### src/rtl/adc_fifo_to_frame.sv
// rtl/adc_fifo_to_frame.sv - ADC stream FIFO pop-side frame reassembler (optional ADC_RX_SEQ_CHECK_EN)
module adc_fifo_to_frame #(
    parameter int         WORDS          = 9,
    parameter logic [7:0] SYNC_TAG       = 8'hA5,
    parameter int         TIMEOUT_CYCLES = 64
) (
    input  logic                  clk,
    input  logic                  rst_n,
    input  logic                  pop_valid,
    input  logic [31:0]           pop_data,
    output logic                  pop_ready,
    output logic                  frame_valid,
    output logic [32*WORDS-1:0]   frame_words_packed,
    input  logic                  frame_ready,
    output logic                  frame_abort,
    output logic                  seq_gap,
    output logic [15:0]           drop_count
);

    localparam int IDX_W  = $clog2(WORDS + 1);
    localparam int IDLE_W = $clog2(TIMEOUT_CYCLES + 1);

    typedef enum logic [1:0] {
        ST_HUNT    = 2'd0,
        ST_COLLECT = 2'd1,
        ST_HOLD    = 2'd2
    } state_t;

    state_t              state_q, state_d;
    logic [IDX_W-1:0]    idx_q, idx_d;
    logic [IDLE_W-1:0]   idle_q, idle_d;
    logic [32*WORDS-1:0] frame_q, frame_d;
    logic                pop_ready_q, pop_ready_d;
    logic                frame_valid_q, frame_valid_d;
    logic                abort_q, abort_d;
    logic [15:0]         drop_q, drop_d;
    logic                accept;
    logic                drop_inc;
    logic                done;

    assign accept = pop_valid && pop_ready_q;

    // Next-state: header hunt, in-place word collection, idle timeout and consumer hold
    always_comb begin
        state_d  = state_q;
        idx_d    = idx_q;
        idle_d   = idle_q;
        frame_d  = frame_q;
        abort_d  = 1'b0;
        drop_inc = 1'b0;
        done     = 1'b0;
        case (state_q)
            ST_HUNT: begin
                if (accept) begin
                    if (pop_data[31:24] == SYNC_TAG) begin
                        frame_d[31:0] = pop_data;
                        idle_d        = '0;
                        if (WORDS == 1) begin
                            state_d = ST_HOLD;
                            idx_d   = '0;
                            done    = 1'b1;
                        end else begin
                            state_d = ST_COLLECT;
                            idx_d   = IDX_W'(1);
                        end
                    end else begin
                        drop_inc = 1'b1;
                    end
                end
            end
            ST_COLLECT: begin
                if (accept) begin
                    for (int k = 0; k < WORDS; k++) begin
                        if (idx_q == IDX_W'(k)) begin
                            frame_d[k*32 +: 32] = pop_data;
                        end
                    end
                    idle_d = '0;
                    if (idx_q == IDX_W'(WORDS - 1)) begin
                        state_d = ST_HOLD;
                        idx_d   = '0;
                        done    = 1'b1;
                    end else begin
                        idx_d = idx_q + 1'b1;
                    end
                end else if (idle_q == IDLE_W'(TIMEOUT_CYCLES - 1)) begin
                    // Producer stalled mid-frame: throw the partial frame away
                    state_d  = ST_HUNT;
                    abort_d  = 1'b1;
                    drop_inc = 1'b1;
                    idx_d    = '0;
                    idle_d   = '0;
                end else begin
                    idle_d = idle_q + 1'b1;
                end
            end
            ST_HOLD: begin
                if (frame_ready) begin
                    state_d = ST_HUNT;
                end
            end
            default: begin
                state_d = ST_HUNT;
            end
        endcase
        pop_ready_d   = (state_d != ST_HOLD);
        frame_valid_d = (state_d == ST_HOLD);
        drop_d        = (drop_inc && (drop_q != 16'hFFFF)) ? drop_q + 16'd1 : drop_q;
    end

    // State and datapath registers
    always_ff @(posedge clk or negedge rst_n) begin
        if (!rst_n) begin
            state_q       <= ST_HUNT;
            idx_q         <= '0;
            idle_q        <= '0;
            frame_q       <= '0;
            pop_ready_q   <= 1'b0;
            frame_valid_q <= 1'b0;
            abort_q       <= 1'b0;
            drop_q        <= 16'd0;
        end else begin
            state_q       <= state_d;
            idx_q         <= idx_d;
            idle_q        <= idle_d;
            frame_q       <= frame_d;
            pop_ready_q   <= pop_ready_d;
            frame_valid_q <= frame_valid_d;
            abort_q       <= abort_d;
            drop_q        <= drop_d;
        end
    end

    assign pop_ready          = pop_ready_q;
    assign frame_valid        = frame_valid_q;
    assign frame_words_packed = frame_q;
    assign frame_abort        = abort_q;
    assign drop_count         = drop_q;

`ifdef ADC_RX_SEQ_CHECK_EN
    logic [7:0] exp_seq_q, exp_seq_d;
    logic       have_seq_q, have_seq_d;
    logic       gap_q, gap_d;

    // Compare the header sequence of each completed frame against the running expectation
    always_comb begin
        exp_seq_d  = exp_seq_q;
        have_seq_d = have_seq_q;
        gap_d      = 1'b0;
        if (done) begin
            gap_d      = have_seq_q && (frame_d[23:16] != exp_seq_q);
            exp_seq_d  = frame_d[23:16] + 8'd1;
            have_seq_d = 1'b1;
        end
    end

    // Sequence tracking registers
    always_ff @(posedge clk or negedge rst_n) begin
        if (!rst_n) begin
            exp_seq_q  <= 8'd0;
            have_seq_q <= 1'b0;
            gap_q      <= 1'b0;
        end else begin
            exp_seq_q  <= exp_seq_d;
            have_seq_q <= have_seq_d;
            gap_q      <= gap_d;
        end
    end

    assign seq_gap = gap_q;
`else
    assign seq_gap = 1'b0;
`endif

endmodule

### config.mk
export PLATFORM = ihp-sg13g2
export DESIGN_NAME = adc_fifo_to_frame
export DESIGN_NICKNAME = d
export VERILOG_FILES = /design/src/rtl/adc_fifo_to_frame.sv
export SDC_FILE = /design/constraint.sdc
export NUM_CORES = 1
export LEC_CHECK = 0
export ABC_AREA = 1
export CAP_MARGIN = 20
export CORE_AREA = 20 20 224 227
export DETAILED_ROUTE_END_ITERATION = 8
export DIE_AREA = 0 0 244 247
export DONT_BUFFER_PORTS = 1
export GPL_TIMING_DRIVEN = 0
export PLACE_DENSITY_LB_ADDON = 0.3
export SLEW_MARGIN = 20
export SYNTH_ARGS = -nofsm -noshare
export SYNTH_HDL_FRONTEND = slang
export SYNTH_SLANG_ARGS = --single-unit
### constraint.sdc
create_clock -name clk -period 1.6 [get_ports clk]
set_input_delay 0.24 -clock clk [delete_from_list [all_inputs] [get_ports clk]]
set_output_delay 0.24 -clock clk [all_outputs]
set_load 0.02 [all_outputs]
## After elaboration in Yosys (flattened, before gate mapping)

Index checks and enable logic that the tools add are counted.
W data, S select, Z words.

- Add/sub/neg operators: 3
- Multiply operators: 0
- Divide/modulo/power cells: 0
- $lt $le $gt $ge: 0
- Eq/ne operators: 20
- Shift-type cells: 0
- Multiplexer cells: 29
- Bitwise logic cells: 0
- Reduce and logical (&&, ||, !) cells: 16

Operators with widths:

| cell | number |
|---|---|
| $mux W32 | 4 |
| $pmux W32 S2 | 1 |
| $mux W7 | 4 |
| $reduce_and A3 Y1 | 9 |
| $mux W4 | 5 |
| $add A16 B1 Y16 const B | 1 |
| $eq A4 B3 Y1 const B | 4 |
| $ne A16 B16 Y1 const B | 1 |
| $pmux W7 S2 | 1 |
| $mux W2 | 6 |
| $ne A2 B2 Y1 const B | 5 |
| $eq A4 B2 Y1 const B | 2 |
| $eq A8 B8 Y1 const B | 1 |
| $pmux W4 S2 | 1 |
| $add A7 B1 Y7 const B | 1 |
| $eq A7 B6 Y1 const B | 1 |
| $pmux W2 S3 | 1 |
| $mux W1 | 5 |
| $reduce_and A5 Y1 | 1 |
| $add A4 B1 Y4 const B | 1 |
| $eq A2 B2 Y1 const B | 2 |
| $eq A4 B1 Y1 const B | 1 |
| $eq A4 B4 Y1 const B | 1 |
| $logic_not A4 Y1 | 1 |
| other kinds (7) | 8 |

- Flip-flop bits (word level): 320
- Latch bits: 0
- Bits in writable memories: 0
- Bits in read-only memories: 0
- Memories: 0

## Logic depth before layout (Yosys ltp)

Gate-level depths: netlist of run 1.

- Word-level depth: 5
- Gate-level depth with buffers: 14
- Depth with buffers taken out: 13

## Worst setup path before layout of run 1

Ideal clock, no wire load.

- Kind: flip-flop to flip-flop
- From: register drop_q[0], in the netlist drop_count[0]
- To: register drop_q[4], in the netlist drop_count[4]
- Data arrival time: 1621 ps
- Data required time: 1481 ps
- Setup slack: -139 ps
- Stages on the path, launching flop included: 13
- Buffers on the path: 2
- Clock period less this slack: 1739 ps
- Path through: dfrbpq_1 -> nand2_2 -> nor3_2 -> nand4_1 -> nor3_2 -> nand3_1 -> nor3_2 -> nand3_1 -> buf_4 -> nand2_2 -> buf_8 -> nand2_2 -> nand2_2

- Word-level cells in the longest chain between the ends: 2
- Elaborated cells on any way between the ends: 3

Ends and longest elaborated chain:

| what | RTL line | source |
|---|---|---|
| start: declaration | 36 | `logic [15:0] drop_q, drop_d;` |
| start signal: assignment | 130 | `drop_q <= drop_d;` |
| parallel branches: the longest is 2 deep, another holds $add A16 B1 Y16 | -- |  |

Several ways; the timed one is not identified.
A chain may end at the register's enable or synchronous reset.

## Worst setup path in the final report of run 1

- From: register drop_q[0], in the netlist drop_count[0]
- To: register drop_q[12], in the netlist drop_count[12]

Same word-level chain as after synthesis.

==> impl_metrics.toml, run 1 <==
[floorplan]
chipWidth_um = 244
starting_density_of_the_core = 0.544
core.rowCount = 54
number_of_tapcells = 0
core_area_um2 = 41500
vertical_extent_of_the_die_um = 247
top_level_ports = 344
design.die.area_um2 = 60300

[placement]
dp_hpwl_um = 42100
pre_cts_ws_ps = -641
dp_area_um2 = 23300
port_buffers = 0
place.gp.congestion = 0.565

[logic_synthesis]
syn-cell-area_um2 = 22600
ys_seq_area_frac = 0.691
yosys.area.top_type_share = 0.691
ys_top_cells_by_count = "sg13g2_dfrbpq_1, sg13g2_nand2_1, sg13g2_o21ai_1"
library_cells_used_by_synthesis = 24
synth-simple-area-share = 0.140
synth.top_cells.by_area = "sg13g2_dfrbpq_1, sg13g2_o21ai_1, sg13g2_nand2_1"
synth.largest_area_cell = "sg13g2_dfrbpq_1"
synth_top_flop_cell = "sg13g2_dfrbpq_1"
yosys_register_bits = 319
largest_family_of_logic_cells_by_synthesized_area = "simple AND/OR/NAND/NOR gates"
library_cell_with_the_highest_instance_count_after_synthesis = "sg13g2_dfrbpq_1"
postSynthAreaPerCell_um2 = 19.2
synth_cells = 1177
synth-warning-count = 1
synth-compound-area-share = 0.124
syn-num-nets = 1213
synthMuxAreaShare = 0
synth-xor-area-share = 0.00578

[detailed_routing]
routed_wl_um = 56300
wl_metal2_um = 28100
detailroute.wirelength.metal3_um = 26100
route.detailed.vias_per_inst = 6.95
route.metal4.wl_um = 2010
antenna_violating_nets_post_route = 0
post-route-drc-count = 0
drt-initial-drc-count = 607
drt-wirelength-per-cell_um = 41.7
firstDrtPassIters = 4
routed-via-count = 9364

[worst_setup_path]
timing.critical_path.from = "drop_count[0]$_DFFE_PN0P_"
critical_path_class = "flop to flop"
timing.critical_path.from_type = "flop"
critical_register_to_register_path_startpoint = "drop_count[0]$_DFFE_PN0P_"
cp_data_required_time_ps = 1780
type_of_element_capturing_the_critical_path = "flop"
critPathMaxFanout = 8
arrival_ps = 1800

[power_and_ir_drop]
power.share.switching = 0.188
power.static_leakage_nw = 1160
switchingPower_mw = 3.81
total_power_mw = 20.3
power_report.internal_total_mw = 16.5
power.share.sequential = 0.643
power_per_cell_area_nw_per_um2 = 780
clock_power_share = 0.309
pwr-share-comb = 0.048
ir_worst_vdd_uv = 13200

[cts]
clk_latency_ps = 300
tritoncts.num_buffers = 49
cts_tree = "built"
clkSlewWorstSetupHoldPaths_ps = 30
clk_path_buf_depth = 3
cts_num_sinks = 319
h-tree-depth = 3
clock_tree.root_cell = "sg13g2_buf_8"

[sta]
slew_violations = 0
min_period_over_period = 1.01
finalCriticalPeriod_ps = 1620
post-route-worst-setup-slack_ps = -20.7
max-slew-margin-rel = 0.617
drv_fanout = 0
setup_tns_ps = -152
grt_setup_unrepaired = "yes"
final_setup_vio_count = 10
worst_clk_skew_ps = 11.2
timing_worst_slew_pin_value_ps = 962
max_freq_ghz = 0.617
final-hold-violation-count = 0

[job]
timing.max_cap.violations = 0

[status]
failed_checks = "setup timing"
run_status = "finished, violations left"

[global_routing]
initial_antenna_violation_count = 0
grt_max_degree = 320
globalRouteTotalUtil = 0.120
grt_remaining_overflow = 0
grt_first_pass_wirelength_um = 80400
grt_pass1_vias = 9313

[worst_hold_path]
timing.hold.worst.class = "primary input to asynchronous set/reset pin"

[final_layout]
fill_cells = 1915
syn2layout_area_growth_pct = 15.0
layout.cell_area.non_filler_um2 = 26000
n_antenna_cell = 0
num-nets-final = 1385
share_of_final_layout_standard_cells_stronger_than_drive_strength_1 = 0.130
[power groups by stage]
stage / logic, mW / clock network [mW] / registers [mW]
after global routing: 1.11 / 6.53 / 13.1
after global placement: 0.797 / 0 / 13.1
after CTS: 0.939 / 6.27 / 13.1
final: 0.971 / 6.26 / 13.0
after detailed placement: 0.902 / 0 / 13.1
after floorplan: 0.660 / 0 / 12.8
[cells by family (layout without fill, tap and decap cells)]
logic type / count (synthesis) / count (layout)
flops: 319 / 319
xor+xnor: 9 / 9
other cells: 1 / 1
buf+inv: 133 / 304
compound gates: 308 / 308
simple gates: 407 / 407
[sequential cells by signal, summed over array words and instances (netlist names)]
register            cells
drop_count             16
pop_ready               1
frame_valid             1
state_q                 1
frame_abort             1
idx_q                   4
idle_q                  7
frame_words_packed    288
[layout make-up]
type / instances / area (um2) / area share
repair buffers: 122 / 1270 / 0.0488
plain buffers: 70 / 582 / 0.0224
tie cells: 1 / 7.26 / 0.000279
multi-input cells: 724 / 6140 / 0.236
clock inverters: 1 / 5.44 / 0.000209
inverters: 62 / 343 / 0.0132
flip-flops and latches: 319 / 15600 / 0.601
clock buffers: 49 / 2030 / 0.0779
[placed cells by master, fill, tap and decap left out, drive strengths merged]
cell	Yosys	routed
a21o	1	1
a21oi	7	7
and2	2	2
buf	71	241
dfrbpq	319	319
inv	62	63
nand2	334	334
nand2b	2	2
nand3	27	27
nand3b	2	2
nand4	3	3
nor2	20	20
nor2b	7	7
nor3	8	8
nor4	2	2
o21ai	300	300
tielo	1	1
xnor2	6	6
xor2	3	3
[timing repair]
action                     4_1_cts  5_1_grt
pin swaps                       10       10
setup buffers                   28        5
setup endpoints to repair      301      278
hold buffers                     0        0
gates resized for setup         74       64
[metrics by stage]
stage          cells   util  hold WS, ps
2_1_floorplan   1177      -          258
3_3_place_gp    1177  0.545          268
3_5_place_dp    1275  0.562          273
4_1_cts         1348  0.620         40.8
5_1_grt         1348  0.626         34.1
6_report        1348  0.626         57.4
[critical path, cell delays in order (launching register included)]
cell             delay [ps]
sg13g2_dfrbpq_2         240
sg13g2_nand2_2           80
sg13g2_nor3_2           110
sg13g2_nand4_1          170
sg13g2_nor3_2           130
sg13g2_nand3_1          160
sg13g2_nor3_2           130
sg13g2_nand3_1          100
sg13g2_buf_4            110
sg13g2_nand2_2           40
sg13g2_buf_8             80
sg13g2_buf_16            70
sg13g2_nand2_2           40
sg13g2_nand2_2           30
[layer usage]
| metal | global-route usage | share of wire | vias to the layer above |
|---|---|---|---|
| Metal5 | 0 | 0.00087 | - |
| Metal3 | 0.194 | 0.46 | 263 |
| Metal1 | - | - | 4480 |
| Metal2 | 0.291 | 0.50 | 4617 |
| Metal4 | 0.00423 | 0.036 | 4 |
[path summary, 6_finish.rpt]
kind	endpoint	depth (start not counted)	slack, ps
hold reg to reg	idle_q[6]$_DFFE_PN0P_	1	280
setup reg to reg	drop_count[12]$_DFFE_PN0P_	13	-20
min in group clk	frame_words_packed[124]$_DFFE_PN0P_	2	70
setup / recovery	drop_count[12]$_DFFE_PN0P_	13	-20
max in group asynchronous	idle_q[1]$_DFFE_PN0P_	0	830
hold / removal	drop_count[9]$_DFFE_PN0P_	0	60
Note: power is estimated with default switching activity, not from simulation.
==> inputs of run 2 (changes only) <==
Settings changed: CTS_BUF_LIST set to sg13g2_buf_16.
Clock period 1.6 ns to 1.3 ns, I/O delays scaled along.
==> run 2 against run 1 <==
Effect of this change:
- the flow still finishes with violations (setup timing)
- setup slack worse by 300 ps
- design area up 21%
- via count up 7.8%
- core utilization up 13 points
- die area unchanged
- cell count up 5.6%
- largest power group unchanged
- highest routed layer is now Metal4
==> impl_metrics.toml, run 2 (synthesis results as in run 1) <==
[cts]
cts_num_sinks = 319
clock_tree.root_cell = "sg13g2_buf_16"
tritoncts.num_buffers = 49
cts_tree = "built"
clk_latency_ps = 260
clk_path_buf_depth = 3
h-tree-depth = 3
postCtsHoldBufs = 0
clkSlewWorstSetupHoldPaths_ps = 20

[worst_setup_path]
worstReg2RegEnd = "drop_count[11]$_DFFE_PN0P_"
crit_path_cell_trace = "nand2_2 > nor3_2 > nand4_1 > buf_1 > nor3_2 > nand3_1 > nor3_2 > nand3_1 > buf_4 > nand2_2 > buf_8 > buf_16 > nand2_2 > nand2_2"
critical_path.max_stage_delay_ps = 240
path_delay_family = "simple AND/OR/NAND/NOR gates"
critical_path.endpoint = "drop_count[11]$_DFFE_PN0P_"
critical_register_to_register_path_startpoint = "drop_count[0]$_DFFE_PN0P_"
type_of_element_capturing_the_critical_path = "flop"
arrival_ps = 1770
timing.reg2reg.setup_slack_ps = -330
timing.critical_path.from = "drop_count[0]$_DFFE_PN0P_"
worst-path-stages = 14
critical_path_class = "flop to flop"
cp_data_required_time_ps = 1440
ff2ff_path_depth = 14
critical-path-slowest-cell = "sg13g2_dfrbpq_2"
critPathMaxFanout = 8
critical_path_buf_inv_count = 4
timing.critical_path.from_type = "flop"
timing.critical_path.mode_cell = "sg13g2_nand2_2"

[global_routing]
grt_max_degree = 320
globalRouteTotalUtil = 0.129
initial_antenna_violation_count = 0
grt_pass1_vias = 9717
grt_first_pass_wirelength_um = 85900
grt_remaining_overflow = 0

[final_layout]
share_of_final_layout_standard_cells_stronger_than_drive_strength_1 = 0.285
multi_input_area_um2 = 6620
largest_register_ff_count = 288
num-nets-final = 1460
layout_commonest_cell = "sg13g2_dfrbpq_1"
n_antenna_cell = 0
layout.cells.non_filler = 1423
mostFrequentLayoutCells = "sg13g2_dfrbpq_1, sg13g2_o21ai_1, sg13g2_nand2_1"
seqCellArea_um2 = 15600
fill_cells = 1453
layout.cell_area.non_filler_um2 = 31600
syn2layout_area_growth_pct = 39.7

[placement]
place.gp.congestion = 0.561
placedCellCount = 1275
pre_cts_ws_ps = -980
dp_area_um2 = 23300
dp_hpwl_um = 42500
port_buffers = 0

[detailed_routing]
post-route-drc-count = 0
firstDrtPassIters = 5
detailroute.wirelength.metal3_um = 27700
wl_metal2_um = 32300
routed_wl_um = 62800
routed-via-count = 10097
drt-wirelength-per-cell_um = 44.1
antenna_violating_nets_post_route = 0
drt-initial-drc-count = 806
route.detailed.vias_per_inst = 7.10
route.metal4.wl_um = 2750

[floorplan]
core.rowCount = 54
number_of_tapcells = 0
core_area_um2 = 41500
starting_density_of_the_core = 0.544
top_level_ports = 344
vertical_extent_of_the_die_um = 247
design.die.area_um2 = 60300
chipWidth_um = 244

[worst_hold_path]
timing.hold.worst.class = "primary input to asynchronous set/reset pin"

[sta]
timing_worst_slew_pin_value_ps = 910
max-slew-margin-rel = 0.637
setup_tns_ps = -37700
slew_violations = 0
final_setup_vio_count = 249
min_period_over_period = 1.25
max_freq_ghz = 0.615
drv_fanout = 0
worst_clk_skew_ps = 6.57
grt_setup_unrepaired = "yes"
post-route-worst-setup-slack_ps = -326
final-hold-violation-count = 0
finalCriticalPeriod_ps = 1630

[power_and_ir_drop]
power_per_cell_area_nw_per_um2 = 828
ir_worst_vdd_uv = 12400
total_power_mw = 26.2
power.static_leakage_nw = 960

[status]
failed_checks = "setup timing"
run_status = "finished, violations left"

[job]
timing.max_cap.violations = 0
run 2: cell count changes in the layout (fill, tap and decap cells not counted), moves of 18 or more:
cell            previous run  this run
sg13g2_nand2_1           311       183
sg13g2_nand2_2            23       151
sg13g2_buf_16             41       155
sg13g2_buf_4              39        12
sg13g2_buf_8              13        40
sg13g2_buf_1             109        88
sg13g2_buf_2              39        21
run 2: layout make-up:
cell class              instances  area share
flip-flops and latches        319       0.495
multi-input cells             724       0.209
repair buffers                204       0.148
clock buffers                  49      0.0703
plain buffers                  63      0.0655
inverters                      62      0.0110
tie cells                       1    0.000230
clock inverters                 1    0.000172
run 2: repair_timing:
| item | in CTS | in global routing |
|---|---|---|
| gates resized for setup | 458 | 174 |
| setup buffers | 87 | 30 |
| pin swaps | 13 | 11 |
| endpoints found under the setup margin | 306 | 303 |
run 2: metrics by stage:
step,hold WS (ps),util
after floorplan,258,-
after global placement,268,0.545
after detailed placement,270,0.562
after CTS,39.5,0.721
after global routing,51.7,0.761
final,58.4,0.761
run 2: how the worst min path moves through the flow:
stage,endpoint,startpoint,slack [ps],depth (start not counted)
floorplan,idle_q[6]$_DFFE_PN0P_,idle_q[6]$_DFFE_PN0P_,260,1
global placement,idle_q[6]$_DFFE_PN0P_,idle_q[6]$_DFFE_PN0P_,270,1
detailed placement,idle_q[6]$_DFFE_PN0P_,idle_q[6]$_DFFE_PN0P_,270,1
CTS,frame_words_packed[43]$_DFFE_PN0P_,pop_data[11],40,2
global route,frame_words_packed[121]$_DFFE_PN0P_,pop_data[25],50,2
finish,drop_count[8]$_DFFE_PN0P_,rst_n,60,0
run 2: power breakdown:
group	switching [mW]	internal [mW]
Clock	2.89	5.49
Combinational	0.822	0.809
Sequential	1.33	14.8
Total	5.05	21.1
run 2: metal layers:
metal | global-route usage | share of wire
Metal2 | 0.320 | 0.51
Metal3 | 0.203 | 0.44
Metal4 | 0.00322 | 0.044
Metal5 | 0 | 0
==> inputs of run 3 (changes only) <==
Settings changed: ABC_AREA 1 to unset, CORE_AREA 20 20 224 227 to 20 20 228 231, DIE_AREA 0 0 244 247 to 0 0 248 251.
==> run 3 against run 2 <==
Effect of this change:
- the flow still finishes with violations (setup timing)
- cell count down 27%
- design area down 6.6%
- power grew 11%
- maximum frequency is 9.6% higher
- critical endpoint is now frame_words_packed[169]$_DFFE_PN0P_
==> impl_metrics.toml, run 3 <==
[final_layout]
n_antenna_cell = 0
multi_input_area_um2 = 6770
layout_commonest_cell = "sg13g2_dfrbpq_1"
seqCellArea_um2 = 15600
share_of_final_layout_standard_cells_stronger_than_drive_strength_1 = 0.215
mostFrequentLayoutCells = "sg13g2_dfrbpq_1, sg13g2_mux2_1, sg13g2_buf_16"
fin_util = 0.683
layout.cell_area.non_filler_um2 = 29500
fill_cells = 1594
syn2layout_area_growth_pct = 25.9
largest_register_ff_count = 288
layout.cells.non_filler = 1039
num-nets-final = 1076

[worst_setup_path]
critical_register_to_register_path_startpoint = "frame_valid$_DFF_PN0_"
type_of_element_capturing_the_critical_path = "flop"
critPathMaxFanout = 8
timing.reg2reg.setup_slack_ps = -180
cp_data_required_time_ps = 1440
worstReg2RegEnd = "frame_words_packed[169]$_DFFE_PN0P_"
ff2ff_path_depth = 10
timing.critical_path.from = "frame_valid$_DFF_PN0_"
critical_path_class = "flop to flop"
critical_path_buf_inv_count = 5
timing.critical_path.from_type = "flop"
crit_path_cell_trace = "buf_8 > nand2b_2 > or2_1 > nor3_2 > buf_2 > nand2_2 > buf_2 > buf_8 > buf_16 > mux2_1"
critical-path-slowest-cell = "sg13g2_dfrbpq_2"
arrival_ps = 1620
path_delay_family = "simple AND/OR/NAND/NOR gates"
critical_path.max_stage_delay_ps = 220

[power_and_ir_drop]
power.share.sequential = 0.640
clock_power_share = 0.285
pwr-share-comb = 0.075
ir_worst_vdd_uv = 10200
power.share.switching = 0.205
switchingPower_mw = 5.95
power_per_cell_area_nw_per_um2 = 986
power.static_leakage_nw = 1180
power_report.internal_total_mw = 23.2

[logic_synthesis]
syn-num-nets = 866
library_cells_used_by_synthesis = 35
ys_seq_area_frac = 0.667
library_cell_with_the_highest_instance_count_after_synthesis = "sg13g2_dfrbpq_1"
syn-cell-area_um2 = 23400
ys_top_cells_by_count = "sg13g2_dfrbpq_1, sg13g2_mux2_1, sg13g2_buf_1"
yosys_register_bits = 319
synth_top_flop_cell = "sg13g2_dfrbpq_1"
synth-warning-count = 1
synth.top_cells.by_area = "sg13g2_dfrbpq_1, sg13g2_mux2_1, sg13g2_buf_8"
synth.largest_area_cell = "sg13g2_dfrbpq_1"
postSynthAreaPerCell_um2 = 28.2
synth_cells = 830
yosys.area.top_type_share = 0.667

[sta]
finalHoldWorstSlack_ps = 34.8
slew_violations = 0
final-hold-violation-count = 0
max-slew-margin-rel = 0.907
min_period_over_period = 1.14
setup_tns_ps = -33590
final_setup_vio_count = 274
post-route-worst-setup-slack_ps = -183
finalCriticalPeriod_ps = 1480
grt_setup_unrepaired = "yes"
max_freq_ghz = 0.674
drv_fanout = 0
worst_clk_skew_ps = 7.72
timing_worst_slew_pin_value_ps = 234

[floorplan]
vertical_extent_of_the_die_um = 251
top_level_ports = 344
core.rowCount = 55
core_area_um2 = 43200
design.die.area_um2 = 62200
chipWidth_um = 248
number_of_tapcells = 0
starting_density_of_the_core = 0.543

[placement]
place.gp.congestion = 0.565
dp_hpwl_um = 36700
placedCellCount = 893
dp_area_um2 = 23900
port_buffers = 0

[worst_hold_path]
timing.hold.worst.class = "primary input to flop"
worstHoldEndpoint = "frame_valid$_DFF_PN0_"
hold_depth = 1
worst_hold_startpoint = "frame_ready"

[detailed_routing]
post-route-drc-count = 0
drt-wirelength-per-cell_um = 50.2
antenna_violating_nets_post_route = 0
firstDrtPassIters = 4
route.detailed.vias_per_inst = 7.05
routed-via-count = 7322
routed_wl_um = 52100
drt-initial-drc-count = 488

[global_routing]
grt_first_pass_wirelength_um = 71300
globalRouteTotalUtil = 0.105
grt_max_degree = 320
initial_antenna_violation_count = 0
grt_remaining_overflow = 0
grt_pass1_vias = 7670

[cts]
clk_path_buf_depth = 3
h-tree-depth = 3
cts_num_sinks = 319
clkSlewWorstSetupHoldPaths_ps = 20
clock_tree.root_cell = "sg13g2_buf_16"
cts_tree = "built"
tritoncts.num_buffers = 49
clk_latency_ps = 260

[status]
failed_checks = "setup timing"
run_status = "finished, violations left"

[job]
timing.max_cap.violations = 0
run 3: changes by cell type after synthesis, moves of 17 or more:
cell            change
sg13g2_buf_8       +23
sg13g2_nand3_1     -20
sg13g2_nand2_1    -299
sg13g2_o21ai_1    -294
sg13g2_buf_1       -33
sg13g2_mux2_1     +290
sg13g2_inv_1       -46
sg13g2_nand2_2     -17
run 3: through the flow:
| step | worst slack [ps] | power, mW |
|---|---|---|
| 6_report | -183 | 29.1 |
| 5_1_grt | -274 | 29.9 |
| 4_1_cts | -227 | 29.0 |
| 3_5_place_dp | -636 | 20.6 |
| 3_3_place_gp | -256 | 20.4 |
| 2_1_floorplan | -85.2 | 19.6 |
run 3: power by group through the flow:
stage          combinational (mW)  sequential [mW]  clock (mW)
4_1_cts                      2.02             18.7        8.33
2_1_floorplan                1.53             18.0           0
3_5_place_dp                 1.83             18.7           0
5_1_grt                      2.36             18.9        8.65
6_report                     2.17             18.6        8.30
3_3_place_gp                 1.67             18.8           0
run 3: worst register-to-register path, delay by kind of cell (launching register included):
| family | cells | stage delay, ps |
|---|---|---|
| buffers and inverters | 5 | 490 |
| flip-flops | 1 | 220 |
| multiplexers | 1 | 130 |
| AND/OR/NAND/NOR | 4 | 530 |
run 3: kinds of logic (layout without fill, tap and decap cells):
group           Yosys count  after routing  share of synthesized area
flops                   319            319                      0.667
compound gates           30             30                     0.0130
buf+inv                  92            301                     0.0512
simple gates             86             86                     0.0371
other cells               1              1                   0.000310
xor+xnor                 12             12                    0.00743
mux                     290            290                      0.224
run 3: worst max-delay path by stage:
stage                                           to  slack, ps  cells past startpoint
2_1_floorplan  frame_words_packed[248]$_DFFE_PN0P_        -90                     10
3_3_place_gp   frame_words_packed[243]$_DFFE_PN0P_       -260                      8
3_5_place_dp    frame_words_packed[18]$_DFFE_PN0P_       -640                      9
4_1_cts        frame_words_packed[118]$_DFFE_PN0P_       -230                     10
5_1_grt        frame_words_packed[169]$_DFFE_PN0P_       -270                     10
6_report       frame_words_packed[169]$_DFFE_PN0P_       -180                     10
run 3: timing repair:
action / CTS / global route
setup buffers: 78 / 42
pin swaps: 14 / 19
setup endpoints to repair: 305 / 302
resized for setup: 208 / 75
hold buffers: 0 / 0
run 3: layer usage:
layer | vias to the layer above | wire [um] | track usage
Metal5 | - | 0 | 0
Metal1 | 3572 | - | -
Metal3 | 110 | 22800 | 0.165
Metal2 | 3640 | 28200 | 0.265
Metal4 | 0 | 1140 | 0.00270
run 3: layout make-up:
type	instances	area share
plain buffers	66	0.0442
clock buffers	49	0.0753
clock inverters	1	0.000184
inverters	16	0.00295
multi-input cells	418	0.229
flip-flops and latches	319	0.530
tie cells	1	0.000246
repair buffers	169	0.118
